--- src/rtl/uart_pkg.sv ---
// Shared definitions for the UART transmit FIFO: FSM state encoding and
// default parameter values used by uart_tx_fifo and sync_fifo.
package uart_pkg;

    localparam int DEF_DATA_BITS   = 8;
    localparam int DEF_DEPTH       = 16;
    localparam int DEF_ACT_TIMEOUT = 4;

    typedef enum logic [1:0] {
        IDLE     = 2'd0,
        SEND     = 2'd1,
        WAIT_ACT = 2'd2,
        BUSY     = 2'd3
    } tx_state_t;

endpackage

--- src/rtl/sync_fifo.sv ---
// Single-clock FIFO with registered level/empty/full flags.
// Push while full and pop while empty are ignored internally, so callers may
// present raw requests. Depth must be a power of two so the pointers wrap
// naturally modulo depth.
module sync_fifo
    import uart_pkg::*;
#(
    parameter int width = DEF_DATA_BITS,
    parameter int depth = DEF_DEPTH
) (
    input  logic                   clk,
    input  logic                   rst,
    input  logic                   push,
    input  logic                   pop,
    input  logic [width-1:0]       wr_data,
    output logic [width-1:0]       rd_data,
    output logic [$clog2(depth):0] level,
    output logic                   empty,
    output logic                   full
);

    localparam int aw = $clog2(depth);
    localparam int lw = aw + 1;

    logic [width-1:0] mem [depth];
    logic [aw-1:0]    wr_ptr;
    logic [aw-1:0]    rd_ptr;
    logic             do_push;
    logic             do_pop;
    logic [lw-1:0]    next_level;

    assign do_push = push && !full;
    assign do_pop  = pop && !empty;
    assign rd_data = mem[rd_ptr];

    // Occupancy after this edge; flags are derived from it so all three agree.
    always_comb begin
        next_level = level + lw'(do_push) - lw'(do_pop);
    end

    // Storage array; contents need no reset because the pointers gate reads.
    always_ff @(posedge clk) begin
        if (!rst && do_push) begin
            mem[wr_ptr] <= wr_data;
        end
    end

    // Pointers and registered occupancy flags.
    always_ff @(posedge clk) begin
        if (rst) begin
            wr_ptr <= '0;
            rd_ptr <= '0;
            level  <= '0;
            empty  <= 1'b1;
            full   <= 1'b0;
        end else begin
            if (do_push) begin
                wr_ptr <= wr_ptr + aw'(1);
            end
            if (do_pop) begin
                rd_ptr <= rd_ptr + aw'(1);
            end
            level <= next_level;
            empty <= (next_level == '0);
            full  <= (next_level == lw'(depth));
        end
    end

endmodule

--- src/rtl/uart_tx_fifo.sv ---
// Host-side FIFO feeding a UART transmitter. Characters are popped one at a
// time into a holding register, launched with a single-cycle strobe, and the
// transmitter's busy signal is then tracked so the next launch waits for the
// current frame to finish. A missing busy response raises a sticky error.
module uart_tx_fifo
    import uart_pkg::*;
#(
    parameter int data_bits   = DEF_DATA_BITS,
    parameter int depth       = DEF_DEPTH,
    parameter int act_timeout = DEF_ACT_TIMEOUT
) (
    input  logic                   clk,
    input  logic                   rst,
    input  logic [data_bits-1:0]   in_data,
    input  logic                   in_vld,
    output logic                   in_rdy,
    output logic [data_bits-1:0]   tx_data_in,
    output logic                   tx_data_vld,
    input  logic                   tx_active,
    output logic [$clog2(depth):0] fifo_level,
    output logic                   fifo_empty,
    output logic                   fifo_full,
    output logic                   overflow,
    output logic                   tx_err
);

    localparam int cw = (act_timeout < 2) ? 1 : $clog2(act_timeout);
    localparam logic [cw-1:0] cnt_last = cw'(act_timeout - 1);

    tx_state_t            state;
    logic [cw-1:0]        cnt;
    logic                 push;
    logic                 pop;
    logic [data_bits-1:0] head;

    assign in_rdy = !fifo_full;
    assign push   = in_vld && in_rdy;
    assign pop    = (state == IDLE) && !fifo_empty && !tx_active;

    // The strobe comes from the registered state; it is also masked by
    // tx_active so a transmitter that is already busy never sees a launch.
    assign tx_data_vld = (state == SEND) && !tx_active;

    sync_fifo #(
        .width (data_bits),
        .depth (depth)
    ) u_fifo (
        .clk     (clk),
        .rst     (rst),
        .push    (push),
        .pop     (pop),
        .wr_data (in_data),
        .rd_data (head),
        .level   (fifo_level),
        .empty   (fifo_empty),
        .full    (fifo_full)
    );

    // Sticky flag for a character offered while the FIFO had no room.
    always_ff @(posedge clk) begin
        if (rst) begin
            overflow <= 1'b0;
        end else if (in_vld && fifo_full) begin
            overflow <= 1'b1;
        end
    end

    // Launch FSM: pop head, strobe, wait for busy to rise, wait for it to fall.
    always_ff @(posedge clk) begin
        if (rst) begin
            state      <= IDLE;
            tx_data_in <= '0;
            cnt        <= '0;
            tx_err     <= 1'b0;
        end else begin
            case (state)
                IDLE: begin
                    if (pop) begin
                        state      <= SEND;
                        tx_data_in <= head;
                    end
                end
                SEND: begin
                    state <= WAIT_ACT;
                    cnt   <= '0;
                end
                WAIT_ACT: begin
                    if (tx_active) begin
                        state <= BUSY;
                        cnt   <= '0;
                    end else if (cnt == cnt_last) begin
                        state  <= IDLE;
                        tx_err <= 1'b1;
                        cnt    <= '0;
                    end else begin
                        cnt <= cnt + cw'(1);
                    end
                end
                BUSY: begin
                    if (!tx_active) begin
                        state <= IDLE;
                    end
                end
                default: begin
                    state <= IDLE;
                end
            endcase
        end
    end

endmodule

--- config.mk ---
export PLATFORM = ihp-sg13g2
export DESIGN_NAME = uart_tx_fifo
export DESIGN_NICKNAME = d
export VERILOG_FILES = /design/src/rtl/uart_pkg.sv /design/src/rtl/sync_fifo.sv /design/src/rtl/uart_tx_fifo.sv
export SDC_FILE = /design/constraint.sdc
export NUM_CORES = 1
export LEC_CHECK = 0
export BUFFER_PORTS_ARGS = -buffer_cell sg13g2_buf_4
export CAP_MARGIN = 20
export CORE_ASPECT_RATIO = 1.75
export CORE_MARGIN = 17
export CORE_UTILIZATION = 65
export DETAILED_ROUTE_END_ITERATION = 6
export PLACE_DENSITY = 0.87
export SLEW_MARGIN = 20
export SYNTH_ARGS = -nofsm -noshare
export SYNTH_HDL_FRONTEND = slang
export SYNTH_SLANG_ARGS = --single-unit
export TNS_END_PERCENT = 30
--- constraint.sdc ---
create_clock -name clk -period 2.5 [get_ports clk]
set_clock_uncertainty 0.2 [all_clocks]
set_input_delay 0.75 -clock clk [delete_from_list [all_inputs] [get_ports clk]]
set_output_delay 0.75 -clock clk [all_outputs]
set_load 0.1 [all_outputs]
--- ihp-sg13g2_excerpts/config.mk ---
# Excerpt of ihp-sg13g2/config.mk
# The design's config.mk overrides what is set with ?=.
export DONT_USE_CELLS += \
sg13g2_lgcp_1 \
sg13g2_sighold \
sg13g2_slgcp_1 \
sg13g2_dfrbp_2
export IO_PLACER_V ?= Metal2
export IO_PLACER_H ?= Metal3
export CORE_MARGIN ?= 17.5
export PLACE_DENSITY ?= 0.65
export MIN_ROUTING_LAYER    ?= Metal2
export MAX_ROUTING_LAYER    ?= Metal5
--- ihp-sg13g2_excerpts/tech.lef ---
# Excerpt of ihp-sg13g2/lef/sg13g2_tech.lef
LAYER Metal1
  TYPE ROUTING ;
  DIRECTION HORIZONTAL ;
  PITCH 0.42 ;
  WIDTH 0.16 ;
END Metal1
LAYER Metal2
  TYPE ROUTING ;
  DIRECTION VERTICAL ;
  PITCH 0.48 ;
  WIDTH 0.20 ;
END Metal2
LAYER Metal3
  TYPE ROUTING ;
  DIRECTION HORIZONTAL ;
  PITCH 0.42 ;
  WIDTH 0.20 ;
END Metal3
LAYER Metal4
  TYPE ROUTING ;
  DIRECTION VERTICAL ;
  PITCH 0.48 ;
  WIDTH 0.20 ;
END Metal4
LAYER Metal5
  TYPE ROUTING ;
  DIRECTION HORIZONTAL ;
  PITCH 0.42 ;
  WIDTH 0.20 ;
END Metal5
# Excerpt of ihp-sg13g2/lef/sg13g2_stdcell.lef
SITE CoreSite
  CLASS CORE ;
  SIZE 0.48 BY 3.78 ;
END CoreSite
--- ihp-sg13g2_excerpts/setRC.tcl ---
# Excerpt of ihp-sg13g2/setRC.tcl
# Resistance in kohm and capacitance in pF, per um of wire. Final timing uses extracted values instead.
set_layer_rc -layer Metal2 -resistance 2.53519E-03 -capacitance 1.69121E-04
set_layer_rc -layer Metal3 -resistance 1.54329E-03 -capacitance 1.82832E-04
set_layer_rc -layer Metal4 -resistance 6.31424E-04 -capacitance 1.66454E-04
set_layer_rc -layer Metal5 -resistance 6.84051E-04 -capacitance 8.57431E-05
set_wire_rc -signal -resistance 2.07259E-03 -capacitance 1.73072E-04
set_wire_rc -clock -resistance 2.48603E-03 -capacitance 1.44812E-04
--- ihp-sg13g2_excerpts/cells.lib ---
/* Parts of the Liberty data used for synthesis and timing (excerpt, values as in the source). It
   holds, for a selection of cell families, the type with the most total area after synthesis of the
   first run. Some cells of the worst setup path after synthesis of the first run are included. Some
   of that path's arcs have their delay table, with only the index points near the path's slews and
   loads. Other cells, attributes and tables are omitted. */
/* ihp-sg13g2/lib/sg13g2_stdcell_typ_1p20V_25C.lib */
library (sg13g2_stdcell_typ_1p20V_25C) {
  delay_model : table_lookup;
  capacitive_load_unit (1,pf);
  leakage_power_unit : "1pW";
  time_unit : "1ns";
  voltage_unit : "1V";
  nom_temperature : 25;
  nom_voltage : 1.2;
  operating_conditions (sg13g2_stdcell_typ_1p20V_25C) {
    process : 1;
    temperature : 25;
    voltage : 1.2;
  }
  lu_table_template (TIMING_DELAY_7x7ds1) {
    variable_1 : input_net_transition;
    variable_2 : total_output_net_capacitance;
  }
  cell (sg13g2_a22oi_1) {
    area : 10.8486;
    cell_leakage_power : 138.865;
    pin (Y) {
      direction : "output";
      function : "!((A1*A2)+(B1*B2))";
    }
    pin (A1) {
      direction : "input";
      capacitance : 0.00310361;
    }
    pin (A2) {
      direction : "input";
      capacitance : 0.00309569;
    }
    pin (B1) {
      direction : "input";
      capacitance : 0.00303787;
    }
    pin (B2) {
      direction : "input";
      capacitance : 0.00301539;
    }
  }
  cell (sg13g2_buf_1) {
    area : 7.2576;
    cell_leakage_power : 110.317;
    pin (X) {
      direction : "output";
      function : "A";
    }
    pin (A) {
      direction : "input";
      capacitance : 0.00226339;
    }
  }
  cell (sg13g2_buf_2) {
    area : 9.072;
    pin (X) {
      direction : "output";
      function : "A";
      timing () {
        related_pin : "A";
        timing_sense : positive_unate;
        timing_type : combinational;
        cell_fall (TIMING_DELAY_7x7ds1) {
          index_1 ("0.0186, 0.0966");
          index_2 ("0.001, 0.0468");
          values ( \
            "0.0610477, 0.122568", \
            "0.0973287, 0.160149" \
          );
        }
      }
    }
    pin (A) {
      direction : "input";
      capacitance : 0.00261926;
    }
  }
  cell (sg13g2_dfrbpq_1) {
    area : 48.9888;
    cell_leakage_power : 510.516;
    pin (Q) {
      direction : "output";
      function : "IQ";
    }
    pin (CLK) {
      direction : "input";
      capacitance : 0.00276968;
    }
    pin (D) {
      direction : "input";
      capacitance : 0.00141962;
    }
    pin (RESET_B) {
      direction : "input";
      capacitance : 0.00508666;
    }
    ff (IQ,IQN) {
      clear : "RESET_B'";
      clocked_on : "CLK";
      next_state : "D";
    }
  }
  cell (sg13g2_mux2_1) {
    area : 18.144;
    cell_leakage_power : 246.339;
    pin (X) {
      direction : "output";
      function : "(!S*A0)+(S*A1)";
    }
    pin (A0) {
      direction : "input";
      capacitance : 0.00278055;
    }
    pin (A1) {
      direction : "input";
      capacitance : 0.00288461;
    }
    pin (S) {
      direction : "input";
      capacitance : 0.00505031;
    }
  }
  cell (sg13g2_nor2_1) {
    area : 7.2576;
    pin (Y) {
      direction : "output";
      function : "!(A+B)";
      timing () {
        related_pin : "A";
        timing_sense : negative_unate;
        timing_type : combinational;
        cell_rise (TIMING_DELAY_7x7ds1) {
          index_1 ("0.0186, 0.0966");
          index_2 ("0.0648, 0.108");
          values ( \
            "0.410879, 0.65908", \
            "0.442904, 0.691418" \
          );
        }
      }
    }
    pin (A) {
      direction : "input";
      capacitance : 0.00304068;
    }
    pin (B) {
      direction : "input";
      capacitance : 0.00291906;
    }
  }
}
; Word level (Yosys, flattened, before mapping)
; Memory sizes are Yosys's and may differ from the RTL's. A register that Yosys moved wholly into a read port is not among the register bits.
; Index checks and enable logic that the tools add are counted.
[op_classes]
eq_ne = 8
n_reduce_logical = 18
muxes = 10
n_addsub = 5
bitwise_logic = 1
[op_table]
columns = op, count
row1 = 2-bit 2-to-1 mux, 6
row2 = 4-bit by 1-bit adder with 4-bit output (second input constant), 2
row3 = 1-bit logical AND, 8
row4 = 2-bit case mux with 4 select lines, 1
row5 = 2-bit equality test (second input constant), 3
row6 = 3-bit AND reduction, 2
row7 = 5-bit by 1-bit adder with 5-bit output, 1
row8 = 5-bit equality test (second input constant), 1
row9 = 5-bit zero test, 1
row10 = 5-bit by 1-bit subtractor with 5-bit output, 1
row11 = 1-bit zero test, 4
row12 = 2-bit case mux with 2 select lines, 1
row13 = 3-bit != test (second input constant), 1
row14 = 2-bit by 1-bit adder with 2-bit output (second input constant), 1
row15 = 2-bit by 1-bit equality test with 1-bit output (second input constant), 1
row16 = 2-bit zero test, 1
row17 = 1-bit 2-to-1 mux, 2
row18 = 2-bit by 1-bit != test with 1-bit output (second input constant), 1
row19 = 2-bit != test (second input constant), 1
row20 = 2-bit AND reduction, 1
row21 = 2-bit nonzero test, 1
row22 = 1-bit inverter, 1
[totals]
ram_bits = 128
memories = 1
wordCells = 52
inputBits = 12
output_inout_bits = 19
regBits = 21
[memory_table]
columns = memory, depth, width, read_ports, rd_clocked_by_memory_dff, wr, line
row1 = u_fifo.mem, 16, 8, 1, 1, 1, sync_fifo.sv:25  ; logic [width-1:0] mem [depth];

; Longest topological paths before layout
; Gate-level depths: netlist of the first run.
[logic_depth]
word_depth = 6
mapped_depth = 7
depth_no_buf = 4

; Hierarchy
; From an unflattened synthesis of the first run, not the netlist that was laid out.
[hier_totals]
hier_cells = 550
hier_area_um2 = 13966.6
[by_module_without_submodules]
columns = mod, instances, seq_area_each_um2, cells_per_inst, area_per_inst_um2
row1 = sync_fifo, 1, 7201.4, 481, 12700.2
row2 = uart_tx_fifo, 1, 685.8, 69, 1266.4

; Worst setup path before layout of the first run
; OpenSTA, ideal clock, no wires.
[synth_path]
path_kind = input to output
from = input port tx_active
to = output port tx_data_vld
setup_slack_ps = 93
required_ps = 1550
n_path_buf = 1
arrival_ps = 1457
cell_stages = 2
path_cell_list = buf_2 nor2_1
[synth_between]
elab_chain_cells = 2
[synth_lines]
columns = element, line
row1 = "start, declared", uart_tx_fifo.sv:19  ; input logic tx_active,
row2 = 1-bit zero test, -
row3 = 1-bit logical AND, uart_tx_fifo.sv:42  ; assign tx_data_vld = (state == SEND) && !tx_active;
row4 = "end, declared", uart_tx_fifo.sv:18  ; output logic tx_data_vld,
; No other way between the ends.

; Final worst setup path of the first run
[layout_path]
from = register state[1]
to = output port tx_data_vld
[layout_between]
elab_chain_cells = 2
[layout_lines]
columns = element, line
row1 = "start, declared", uart_tx_fifo.sv:30  ; tx_state_t state;
row2 = "start signal, assigned", uart_tx_fifo.sv:71  ; state <= IDLE;
row3 = "start signal, assigned", uart_tx_fifo.sv:79  ; state <= SEND;
row4 = "start signal, assigned", uart_tx_fifo.sv:84  ; state <= WAIT_ACT;
row5 = 2-bit by 1-bit equality test with 1-bit output, uart_tx_fifo.sv:42
row6 = 1-bit logical AND, uart_tx_fifo.sv:42
; No other way between the ends.

; The excerpt's cells in the synthesized netlist of the first run
[synth_cell_usage]
columns = cell_type, count, total_area_um2
row1 = dfrbpq_1, 157, 7691.2
row2 = mux2_1, 142, 2576.4
row3 = buf_1, 27, 196.0
row4 = buf_2, 21, 190.5
row5 = a22oi_1, 13, 141.0
row6 = nor2_1, 19, 137.9
row7 = other types (26), 161, 2596.4
row8 = all cells, 540, 13529.5

; Slew, load and delay along the worst setup path after synthesis of the first run
; OpenSTA, ideal clock, no wires.
[synth_launch]
path_kind = input to output
input_arrival_ns = 0.7500
[synth_path_arcs]
columns = cell_type, pins, edge_in_out, input_transition_ns, output_load_pF, arc_delay_ns
row1 = buf_2, A to X, fall to fall, 0.0000, 0.0233, 0.0822
row2 = nor2_1, A to Y, fall to rise, 0.0476, 0.1000, 0.6251
[synth_capture]
arrival_ns = 1.4574
required_ns = 1.5500
setup_slack_ns = 0.0926

==> results of run 1 <==
## layout make-up
cell class,instances,share of cell area [%]
sequential,157,46.9
multi-input combinational,311,31.5
clock buffer,49,9.17
tie,157,6.95
timing repair buffer,81,4.96
inverter,12,0.398
clock inverter,3,0.0995
## metrics by stage
step           worst slack, ps  std cells  power [W]
5_1_grt                    353        770    0.00759
2_1_floorplan             92.7        696    0.00451
3_5_place_dp               245        718    0.00468
6_report                   455        770    0.00741
4_1_cts                    417        770    0.00741
3_3_place_gp               257        718    0.00465
## worst max-delay path by stage
| stage | end | slack (ps) | cells after the start |
|---|---|---|---|
| 5_1_grt | tx_data_vld | 350 | 5 |
| 2_1_floorplan | tx_data_vld | 90 | 2 |
| 3_5_place_dp | u_fifo.mem[11][4] | 240 | 5 |
| 3_3_place_gp | u_fifo.mem[11][0] | 260 | 5 |
| 4_1_cts | tx_data_vld | 420 | 5 |
| 6_report | tx_data_vld | 460 | 5 |
## state kept, by name (all words and copies together) (netlist names)
name           cells
u_fifo.empty       1
tx_data_in         8
u_fifo.wr_ptr      4
cnt                2
u_fifo.full        1
state              2
overflow           1
u_fifo.level       5
u_fifo.rd_ptr      4
tx_err             1
u_fifo.mem       128
## per-layer routing
metal | track usage [%] | share of wire, %
Metal3 | 13.6 | 36
Metal2 | 30.0 | 56
Metal5 | 0 | 0.17
Metal4 | 0.494 | 8.1
## synth_stat cells, types with 4 or more instances
cell	n
dfrbpq_1	157
a21oi_1	9
mux4_1	31
nand3_1	7
buf_8	5
buf_2	21
buf_1	27
nor2b_1	4
nand4_1	8
mux2_1	142
and3_1	5
inv_1	12
nand2_1	14
nor4_1	5
a22oi_1	13
nor3_1	4
nor2_1	19
nand2b_1	4
o21ai_1	13
and2_1	5
xnor2_1	7
buf_4	6
## power breakdown
part / switching (W) / total, W / internal (W)
Combinational: 0.000405 / 0.000820 / 0.000415
Sequential: 0.000118 / 0.00386 / 0.00374
Clock: 0.000829 / 0.00273 / 0.00190
Total: 0.00135 / 0.00741 / 0.00606
## cells by family after synthesis
kind of cell,after synthesis,share of synthesized area [%]
mux,173,27.8
flops,157,56.8
simple gates,90,6.56
buf+inv,71,4.85
compound gates,38,2.84
xor+xnor,10,1.07
other cells,1,0.0536
## worst max-delay path: stages (launching register included)
cell and delay (ps):
dfrbpq_1 200, buf_1 130, inv_1 80, nand2_1 70
nor2_1 70, buf_4 180
==> results.md, run 1 <==
Run status:
- The run finished, with violations left.
- The final reports fail on fanout limit.

Min path:
- The worst hold path was traced through 2 stages.
- In this run the worst hold path is classified as register to register.
- For hold timing, the worst endpoint is tx_err.
- The worst hold path begins at tx_err.

Synthesis:
- The area share of the largest cell type after synthesis is 56.8%.
- In the post-synthesis netlist, the biggest area contributors are dfrbpq_1 57%, mux2_1 19%, mux4_1 8.7%.
- Among all flip-flop cells after synthesis, the most frequent one is dfrbpq_1.
- The number of different library cells used by synthesis comes to 32.
- The number of warnings printed during yosys synthesis is 1.
- In this run the cell area of the synthesized design comes to between 10,000 and 15,000 um2.
- Each instance of the synthesized netlist takes up on average 25.1 um2.
- The top cell type by total area after synthesis is dfrbpq_1.
- The synthesized design contains 157 register bits.
- The sequential share of the synthesized area is about 57%.
- Synthesis produced 540 cells.

Placement:
- Buffers placed on the I/O ports in this run total 30.
- After detailed placement, the total cell area comes to about 15,000 um2.
- Routability-driven placement finished with a final weighted congestion of 0.469.
- The sum of net half-perimeters after detailed placement is 16,700 um.

Finish:
- The library cells used most frequently in the layout, excluding fill and tap cells, are 157 x dfrbpq_1, 157 x tiehi, 142 x mux2_1.
- Summing all multi-input logic gate instances after layout gives about 5200 um2.
- The fraction of final layout cells with drive strength greater than 1 is about an eighth.
- Across the whole layout, storage elements account for 7690 um2.
- The final design area excluding fillers is around 16,000 um2.
- In the final design database the tool counted 781 nets.
- The number of inserted diodes is 0.
- After filler insertion, the fill cell instance count of the layout stands at 631.
- Cells fill 81.6% of the core in the end.
- The area growth from synthesis to final layout is 21.2%.

Global routing:
- The overflow left after global routing is 0.
- The wire length of the first global-routing pass is ~38,000 um.
- The number of global-route vias before repair was between 5,000 and 6,000.
- The pin count of the biggest net entering global routing is 17.
- The number of antenna violations at the first check in global routing came to 0.
- For this run, the total global-route usage over all layers was measured as 10.6%.

Route:
- The via count of the routed design is 4,984.
- The final wirelength is 24,600 um.
- Wire segments on Metal4 add up to 1990 um in the final route.
- The detailed-route vias per instance is between 6 and 7.
- The DRC violation count after routing is 0.
- The detailed router put a total of ~14,000 um of wire on Metal2.
- The Metal3 wirelength from detailed routing is between 8000 and 9000 um.
- The number of detailed-route iterations in the first pass is 4.
- The first routing iteration left approximately 430 violations.
- The mean routed wirelength per cell is 31.9 um.
- The count of nets left with antenna violations once routing finished came out at 0.

Timing:
- Setup repair after global routing left no endpoint under its margin.
- Setup violations remaining at the end of the flow were counted as 0.
- Measured against its own limit, the worst slew margin works out to 75.9%.
- The slew of the pin with the lowest slew margin is 605 ps.
- Based on the critical path, the design can be clocked at up to 489 MHz.
- Of the available clock period, the critical path in the final layout requires 81.8%.
- The final critical-path required period is 2040 ps.
- The tightest hold path in the finished design has a slack of between 90 and 100 ps.
- After routing, the total negative slack on setup checks comes to 0 ps.
- The number of hold violations in the final report is 0.
- The number of max-fanout violations in the final report is 1.
- The max-slew violation count came to 0.

Clocking:
- The clock net in this run drives a total of 157 sinks.
- The clock slew at the register clock pins of the worst setup and hold paths is 20 ps.
- For this design, the CTS-stage hold fixing added 0 buffers.
- Buffers added to address setup during post-CTS repair amount to 0.
- The clock insertion delay at the later pin of the skew report is 370 ps.
- TritonCTS built the clock tree.
- The deepest clock path buffer count is 3.
- Once the clock tree was built, the resizer swapped 0 gates to a different size.
- In this run the number of H-tree levels came out at 5.
- The total CTS buffers is 49.
- The root buffer cell chosen for the clock tree is buf_8.

Setup path:
- STA classifies the critical path endpoint as an output port.
- The first element of the critical path is state[1].
- The reg-to-reg critical path startpoint is state[1].
- The element type at the critical path start is a register.
- The critical register-to-register path endpoint is tx_data_in[0].
- For the worst flop-to-flop path, the logic depth is 6.
- The critical path is of the register to output port type.
- Across all register-to-register paths, the minimum setup slack is 640 ps.
- The data arrival time of the critical path is 1090 ps.
- In this run the worst path has a maximum fanout of 5.
- STA puts the critical path data required time at 1550 ps.

Pwr:
- The worst voltage drop across the vdd grid is just under 0.008 V.
- The power per cell area is 452 nW/um2.
- Summed over all cells, the static leakage comes to 369 nW.

Flow run:
- The number of max-cap violations is 0.

Die:
- The row count is 49.
- The height of the die is 225 um.
- The die outline area is 32,200 um2.
- Measured along the x axis, the die boundary spans 143 um.
- The I/O pin count is 31.
- The initial utilization of the core area, before any placement, comes to just under 70%.
- For this floorplan the total number of well-tap instances is 0.
- The area of the core is 20,100 um2.
(Power assumes the default switching activity.)
==> inputs of run 2 (changes only) <==
--- a/config.mk
+++ b/config.mk
@@ -9,9 +9,9 @@
 export CAP_MARGIN = 20
 export CORE_ASPECT_RATIO = 1.75
 export CORE_MARGIN = 17
-export CORE_UTILIZATION = 65
+export CORE_UTILIZATION = 60
 export DETAILED_ROUTE_END_ITERATION = 6
-export PLACE_DENSITY = 0.87
+export PLACE_DENSITY = 0.81
 export SLEW_MARGIN = 20
 export SYNTH_ARGS = -nofsm -noshare
 export SYNTH_HDL_FRONTEND = slang
==> constraint.sdc (replaced) <==
create_clock -name clk -period 2.1 [get_ports clk]
set_clock_uncertainty 0.2 [all_clocks]
set_input_delay 0.63 -clock clk [delete_from_list [all_inputs] [get_ports clk]]
set_output_delay 0.63 -clock clk [all_outputs]
set_load 0.1 [all_outputs]
==> results.md, run 2 (synthesized netlist as in run 1, its figures left out) <==
Global routing:
- Global routing used 12.5% of the available Metal3 tracks.
- Global routing consumed, on the Metal4 layer, 0.263% of the routing resources.
- The pin count of the biggest net entering global routing is 17.
- The number of global-route vias before repair is 4,972.
- The global routing stage identified its most utilized layer as Metal2.
- For this run the aggregate overflow at the end of global routing stands at 0.
- The global routing Metal2 resource utilization is 26.5%.
- The wire length of the first global-routing pass is 36,100 um.
- The number of antenna violations at the first check in global routing is 0.
- The aggregate global-route resource usage is 9.41%.

Route:
- The via count of the routed design is 4,759.
- Dividing the detail-routed wire length by the instance count gives 30.1 um.
- The detailed-route vias per instance is about 6.2.
- The routed length on Metal4 is 890 um.
- After detailed routing, the wire length on Metal2 is 13,900 um.
- The first TritonRoute pass finished after 4 iterations.
- For this block, the initial DRC count from the detailed router was 261.
- The final wirelength is 23,300 um.
- The Metal3 wirelength from detailed routing is about 8500 um.
- The count of nets left with antenna violations once routing finished came out at 0.
- The DRC violation count after routing is 0.

Finish:
- The largest registers in the layout are u_fifo.mem: 128 flops, tx_data_in: 8 flops, u_fifo.level: 5 flops.
- Leaving out fill and tap cells, the most frequent cells in the layout are 157 x dfrbpq_1, 157 x tiehi, 142 x mux2_1.
- The finished cells cover 16,500 um2.
- In the final layout, the share of cells above drive strength 1 is 14.1%.
- The number of flip-flops under the largest register name is 128.
- The register with the most flip-flops in the final layout is u_fifo.mem.
- The area growth from synthesis to final layout is 21.7%.
- The non-filler instance count after layout is a little under 800.
- The number of nets in the final layout is 784.
- The number of inserted diodes is 0.
- The total of fill cells in the finished design is approximately 840.

Die:
- The width of the die is 148 um.
- The area of the core is 22,200 um2.
- From bottom edge to top edge, the die measures 233 um.
- The tapcell count is 0.
- The row count is 52.
- The floorplan step defined a die boundary enclosing 34,300 um2.
- The effective utilization at floorplan is 61.0%.
- The I/O pin count is 31.

Clocking:
- CTS built an H-tree with a depth of 5.
- The clock tree from TritonCTS is done.
- The total CTS buffers is 49.
- The number of hold buffers added after CTS was 0.
- The deepest clock path buffer count is 3.
- Clock tree synthesis selected as its root buffer the cell buf_8.
- The clock slew at the register clock pins of the worst setup and hold paths is 30 ps.
- The total of cells resized after clock tree synthesis is 0.
- The clock net in this run drives a total of 157 sinks.
- The post-CTS setup buffer count is 0.
- At the later pin of the worst-skew pair, clock insertion delay measures 360 ps.

Placement:
- The standard cell area after detailed placement is 14,900 um2.
- The routability congestion estimate from global placement is 0.458.
- Port buffering added 30 buffers.
- After detailed placement, the design holds a cell count of a little over 700.
- The HPWL after detailed placement is 16,800 um.

Timing:
- After routing, the total negative slack on setup checks comes to 0 ps.
- The number of hold violations in the final report was 0.
- The final critical-path required period is 1940 ps.
- The highest attainable clock frequency is 515 MHz.
- The number of max-fanout violations in the final report is 1.
- The slew of the pin with the lowest slew margin is 318 ps.
- Setup violations remaining at the end of the flow were counted as 0.
- The headroom to the max-slew limit is about 87%.
- The max-slew violation count is 0.
- The share of the clock period used by the worst path is 92.4%.
- Setup repair after global routing left no endpoint under its margin.

Run status:
- The run finished, with violations left.
- The checks that failed: fanout limit.

Min path:
- The start point of the worst min-delay path is tx_err.
- The worst hold path was traced through 2 stages.
- The type of the most critical hold path is register to register.

Setup path:
- The cell family contributing the most delay on the critical path is buffers and inverters.
- The signal on the critical path passes through buf_1, inv_1, nand2_1, nor2_2, buf_4.
- The worst-path cell with the longest stage delay is dfrbpq_1.
- STA classifies the critical path endpoint as an output port.
- The worst setup path is launched from a register.
- The data arrival time of the critical path is roughly 1100 ps.
- The reg-to-reg critical path startpoint is state[1].
- The required time at the worst-slack endpoint is 1270 ps.
- The number of buffer and inverter stages on the critical path is 3.
- The worst setup path is of the register to output port kind.
- On the worst path, the slowest cell contributes a delay of roughly 210 ps.
- The worst register-to-register path has a depth of 6.
- In this run the number of cells on the critical path is 5.
- The most critical setup path has its startpoint at state[1].
- The worst-path maximum fanout is 5.

Pwr:
- Across the VDD grid, the largest voltage drop is 0.00657 V.
- The leakage component of the power is 486 nW.
- The completed layout was analyzed and its total power is 0.00881 W.
- The power per cell area is 535 nW/um2.

Flow run:
- Max-cap violations in this run came to 0.
run 2: cell count changes in the layout (fill, tap and decap cells not counted), sizes merged:
| cell | change |
|---|---|
| buf | +3 |
run 2: final timing paths:
path | to | slack (ps)
worst max register to register | tx_data_in[2] | 390
worst min-delay path | tx_err | 100
worst min register to register | tx_err | 100
worst max-delay path | tx_data_vld | 160
run 2: stage by stage:
stage	utilization [%]	hold WS, ps	setup WS [ps]
after detailed placement	67.4	104	59.8
after global routing	74.3	123	80.3
after CTS	74.3	112	148
final	74.3	104	159
after global placement	67.4	80.0	91.0
after floorplan	-	98.5	212
run 2: final cells by class:
cell class	instances	area [um2]	area share, %
clock buffer	49	1500	9.13
clock inverter	3	16.3	0.0992
inverter	12	65.3	0.397
multi-input combinational	311	5180	31.4
sequential	157	7690	46.7
tie	157	1140	6.92
timing repair buffer	84	873	5.30
run 2: report_power, final:
| group | internal (W) | switching, W |
|---|---|---|
| registers | 0.00446 | 0.000146 |
| logic | 0.000497 | 0.000467 |
| clock network | 0.00226 | 0.000986 |
| total | 0.00721 | 0.00160 |
run 2: tightest hold or removal path: stages, from the launching register on:
cell and delay (ps):
dfrbpq_1 180, inv_1 30, a21oi_1 50
run 2: metal layers:
layer	share of wire, %	up-vias
Metal2	60	2221
Metal1	-	2424
Metal3	36	114
Metal5	0	-
Metal4	3.8	0
==> inputs of run 3 (changes only) <==
--- a/config.mk
+++ b/config.mk
@@ -12,6 +12,7 @@
 export CORE_UTILIZATION = 60
 export DETAILED_ROUTE_END_ITERATION = 6
 export PLACE_DENSITY = 0.81
+export REMOVE_ABC_BUFFERS = 1
 export SLEW_MARGIN = 20
 export SYNTH_ARGS = -nofsm -noshare
 export SYNTH_HDL_FRONTEND = slang
==> constraint.sdc (replaced) <==
create_clock -name clk -period 2.04 [get_ports clk]
set_clock_uncertainty 0.2 [all_clocks]
set_input_delay 0.612 -clock clk [delete_from_list [all_inputs] [get_ports clk]]
set_output_delay 0.612 -clock clk [all_outputs]
set_load 0.1 [all_outputs]
==> results.md, run 3 (synthesized netlist as in run 1, its figures left out) <==
Clocking:
- The clock sink total is between 150 and 200.
- Counting along the longest clock path gives a buffer depth of 3.
- The total of cells resized after clock tree synthesis is 0.
- The clock reaches the later pin of the worst-skew pair after 360 ps.
- The tree is rooted in a buf_8.
- Buffers inserted during clock tree synthesis total 49.
- In this run the post-CTS setup repair buffer count came out at 0.
- Buffers inserted to repair hold after CTS numbered 0.
- TritonCTS built the clock tree.
- The clock slew at the register clock pins of the worst setup and hold paths is 30 ps.
- The clock tree synthesis step divided the H-tree into 5 levels.

Route:
- After detailed routing, the number of remaining DRC violations is 0.
- The number of detailed-route iterations in the first pass is 4.
- The initial DRC count is between 200 and 300.
- In this run the remaining antenna-violating nets after routing total 0.
- After detailed routing, the average wire length per cell comes to about 29 um.
- The via count of the routed design is 4,770.
- The final wirelength is 22,900 um.
- The detailed-route vias per instance is 6.10.

Finish:
- Once layout is complete, the utilization of the core stands at 74.7%.
- The number of inserted diodes is 0.
- In the layout the commonest cells are 157 x dfrbpq_1, 157 x tiehi, 142 x mux2_1.
- More flip-flops sit in one register than any other, and that register is u_fifo.mem.
- Compared with the post-synthesis result, the final layout area differs by 22.4%.
- The sequential cells in the finished layout cover a total of slightly below 8000 um2.
- In the final layout, the multi-input gates occupy ~5200 um2.
- Counting the fill cells in the layout gives 829.
- The fraction of final layout cells with drive strength greater than 1 is 13.9%.
- The number of flip-flops under the largest register name is 128.
- The final design area excluding fillers is between 15,000 and 20,000 um2.
- The largest registers in the layout are u_fifo.mem: 128 flops, tx_data_in: 8 flops, u_fifo.level: 5 flops.
- The number of nets in the final layout is 793.

Die:
- In this run the horizontal extent of the chip is 148 um.
- The die outline area is 34,300 um2.
- The effective utilization at floorplan is slightly above 60%.
- The tapcell count is 0.
- The I/O pin count is 31.
- In this run the core area contains 52 standard-cell rows.
- The area of the core is 22,200 um2.
- The height of the die is 233 um.

Timing:
- The total negative slack for setup checks is 0 ps.
- Measured against its own limit, the worst slew margin works out to 87.1%.
- The number of max-fanout violations in the final report is 1.
- Setup repair after global routing left no endpoint under its margin.
- In the post-route analysis, the smallest setup slack over all paths is about 94 ps.
- The number of hold violations in the final report is 0.
- The final critical-path required period is 1950 ps.
- The max-slew violation count is 0.
- Static timing analysis puts the maximum clock frequency at 514 MHz.
- The slew of the pin with the lowest slew margin is 323 ps.
- Setup violations remaining at the end of the flow were counted as 0.
- Of the available clock period, the critical path in the final layout requires a little over nine tenths.

Global routing:
- For this run the aggregate overflow at the end of global routing stands at 0.
- Entering global routing, the biggest net connects 17 pins.
- The number of global-route vias before repair was 5,061.
- The wire length of the first global-routing pass is approximately 36,000 um.
- The number of antenna violations at the first check in global routing came to 0.
- In the global route stage, overall resource usage came out at under 10%.

Run status:
- The run finished, with violations left.
- The checks that failed: fanout limit.

Setup path:
- The worst setup path is launched from a register.
- By startpoint and endpoint, the worst setup path is classified as register to output port.
- The kind of end point of the critical path is an output port.
- At the worst endpoint, the required time is around 1200 ps.
- The worst-path maximum fanout is 5.
- The worst register-to-register path has a setup slack of 330 ps.
- At the worst endpoint, the arrival time is 1130 ps.

Placement:
- Summed over all nets, the half-perimeter wirelength after detailed placement is 17,200 um.
- The standard cell area after detailed placement is about 15,000 um2.
- The count of input and output buffers is 30.
- At the end of routability-driven placement, the weighted congestion stood at 0.443.
- Before CTS, the worst setup slack after placement is ~30 ps.

Pwr:
- IR analysis of the VDD net gives a maximum drop of between 0.004 and 0.005 V.
- The power per cell area is ~550 nW/um2.
- In this run the static leakage power is 484 nW.

Min path:
- The worst hold path belongs to the class register to register.

Flow run:
- Across the run, the number of max-cap violations was 0.
==> run 3: cell count changes in the layout (fill, tap and decap cells not counted), sizes merged <==
cell	previous run	this run
buf	133	142
==> run 3: routing by layer <==
metal,vias to the layer above,wire [um],global-route usage [%]
Metal5,-,0,0
Metal4,0,846,0.302
Metal3,129,8230,12.1
Metal2,2187,13800,26.8
Metal1,2454,-,-
==> run 3: final timing paths <==
path,startpoint,end,cells after the start
max reg2reg,state[1],u_fifo.empty,6
max,state[1],tx_data_vld,5
min reg2reg,overflow,overflow,2
min,overflow,overflow,2
==> run 3: area by class of cell <==
cell class / instances / area share (%)
repair buffers: 93 / 5.82
flip-flops and latches: 157 / 46.5
multi-input cells: 311 / 31.3
clock inverters: 3 / 0.0986
clock buffers: 49 / 9.09
inverters: 12 / 0.395
tie cells: 157 / 6.88
==> run 3: critical path, cell delays in order, from the launching register on <==
cell and delay, ps:
dfrbpq_1 210, buf_1 120, inv_1 90, nand2_1 80, nor2_1 80, buf_4 180
==> run 3: report_power, final <==
group | total [W] | switching (W) | internal [W]
combinational | 0.000997 | 0.000477 | 0.000520
clock | 0.00335 | 0.00102 | 0.00233
sequential | 0.00473 | 0.000146 | 0.00459
total | 0.00908 | 0.00164 | 0.00743
==> run 3: through the flow <==
step	total power, W	hold WS (ps)	instances
floorplan	0.00549	98.6	637
global placement	0.00572	84.6	730
detailed placement	0.00575	86.5	730
CTS	0.00910	94.1	782
global route	0.00934	117	782
finish	0.00908	89.4	782
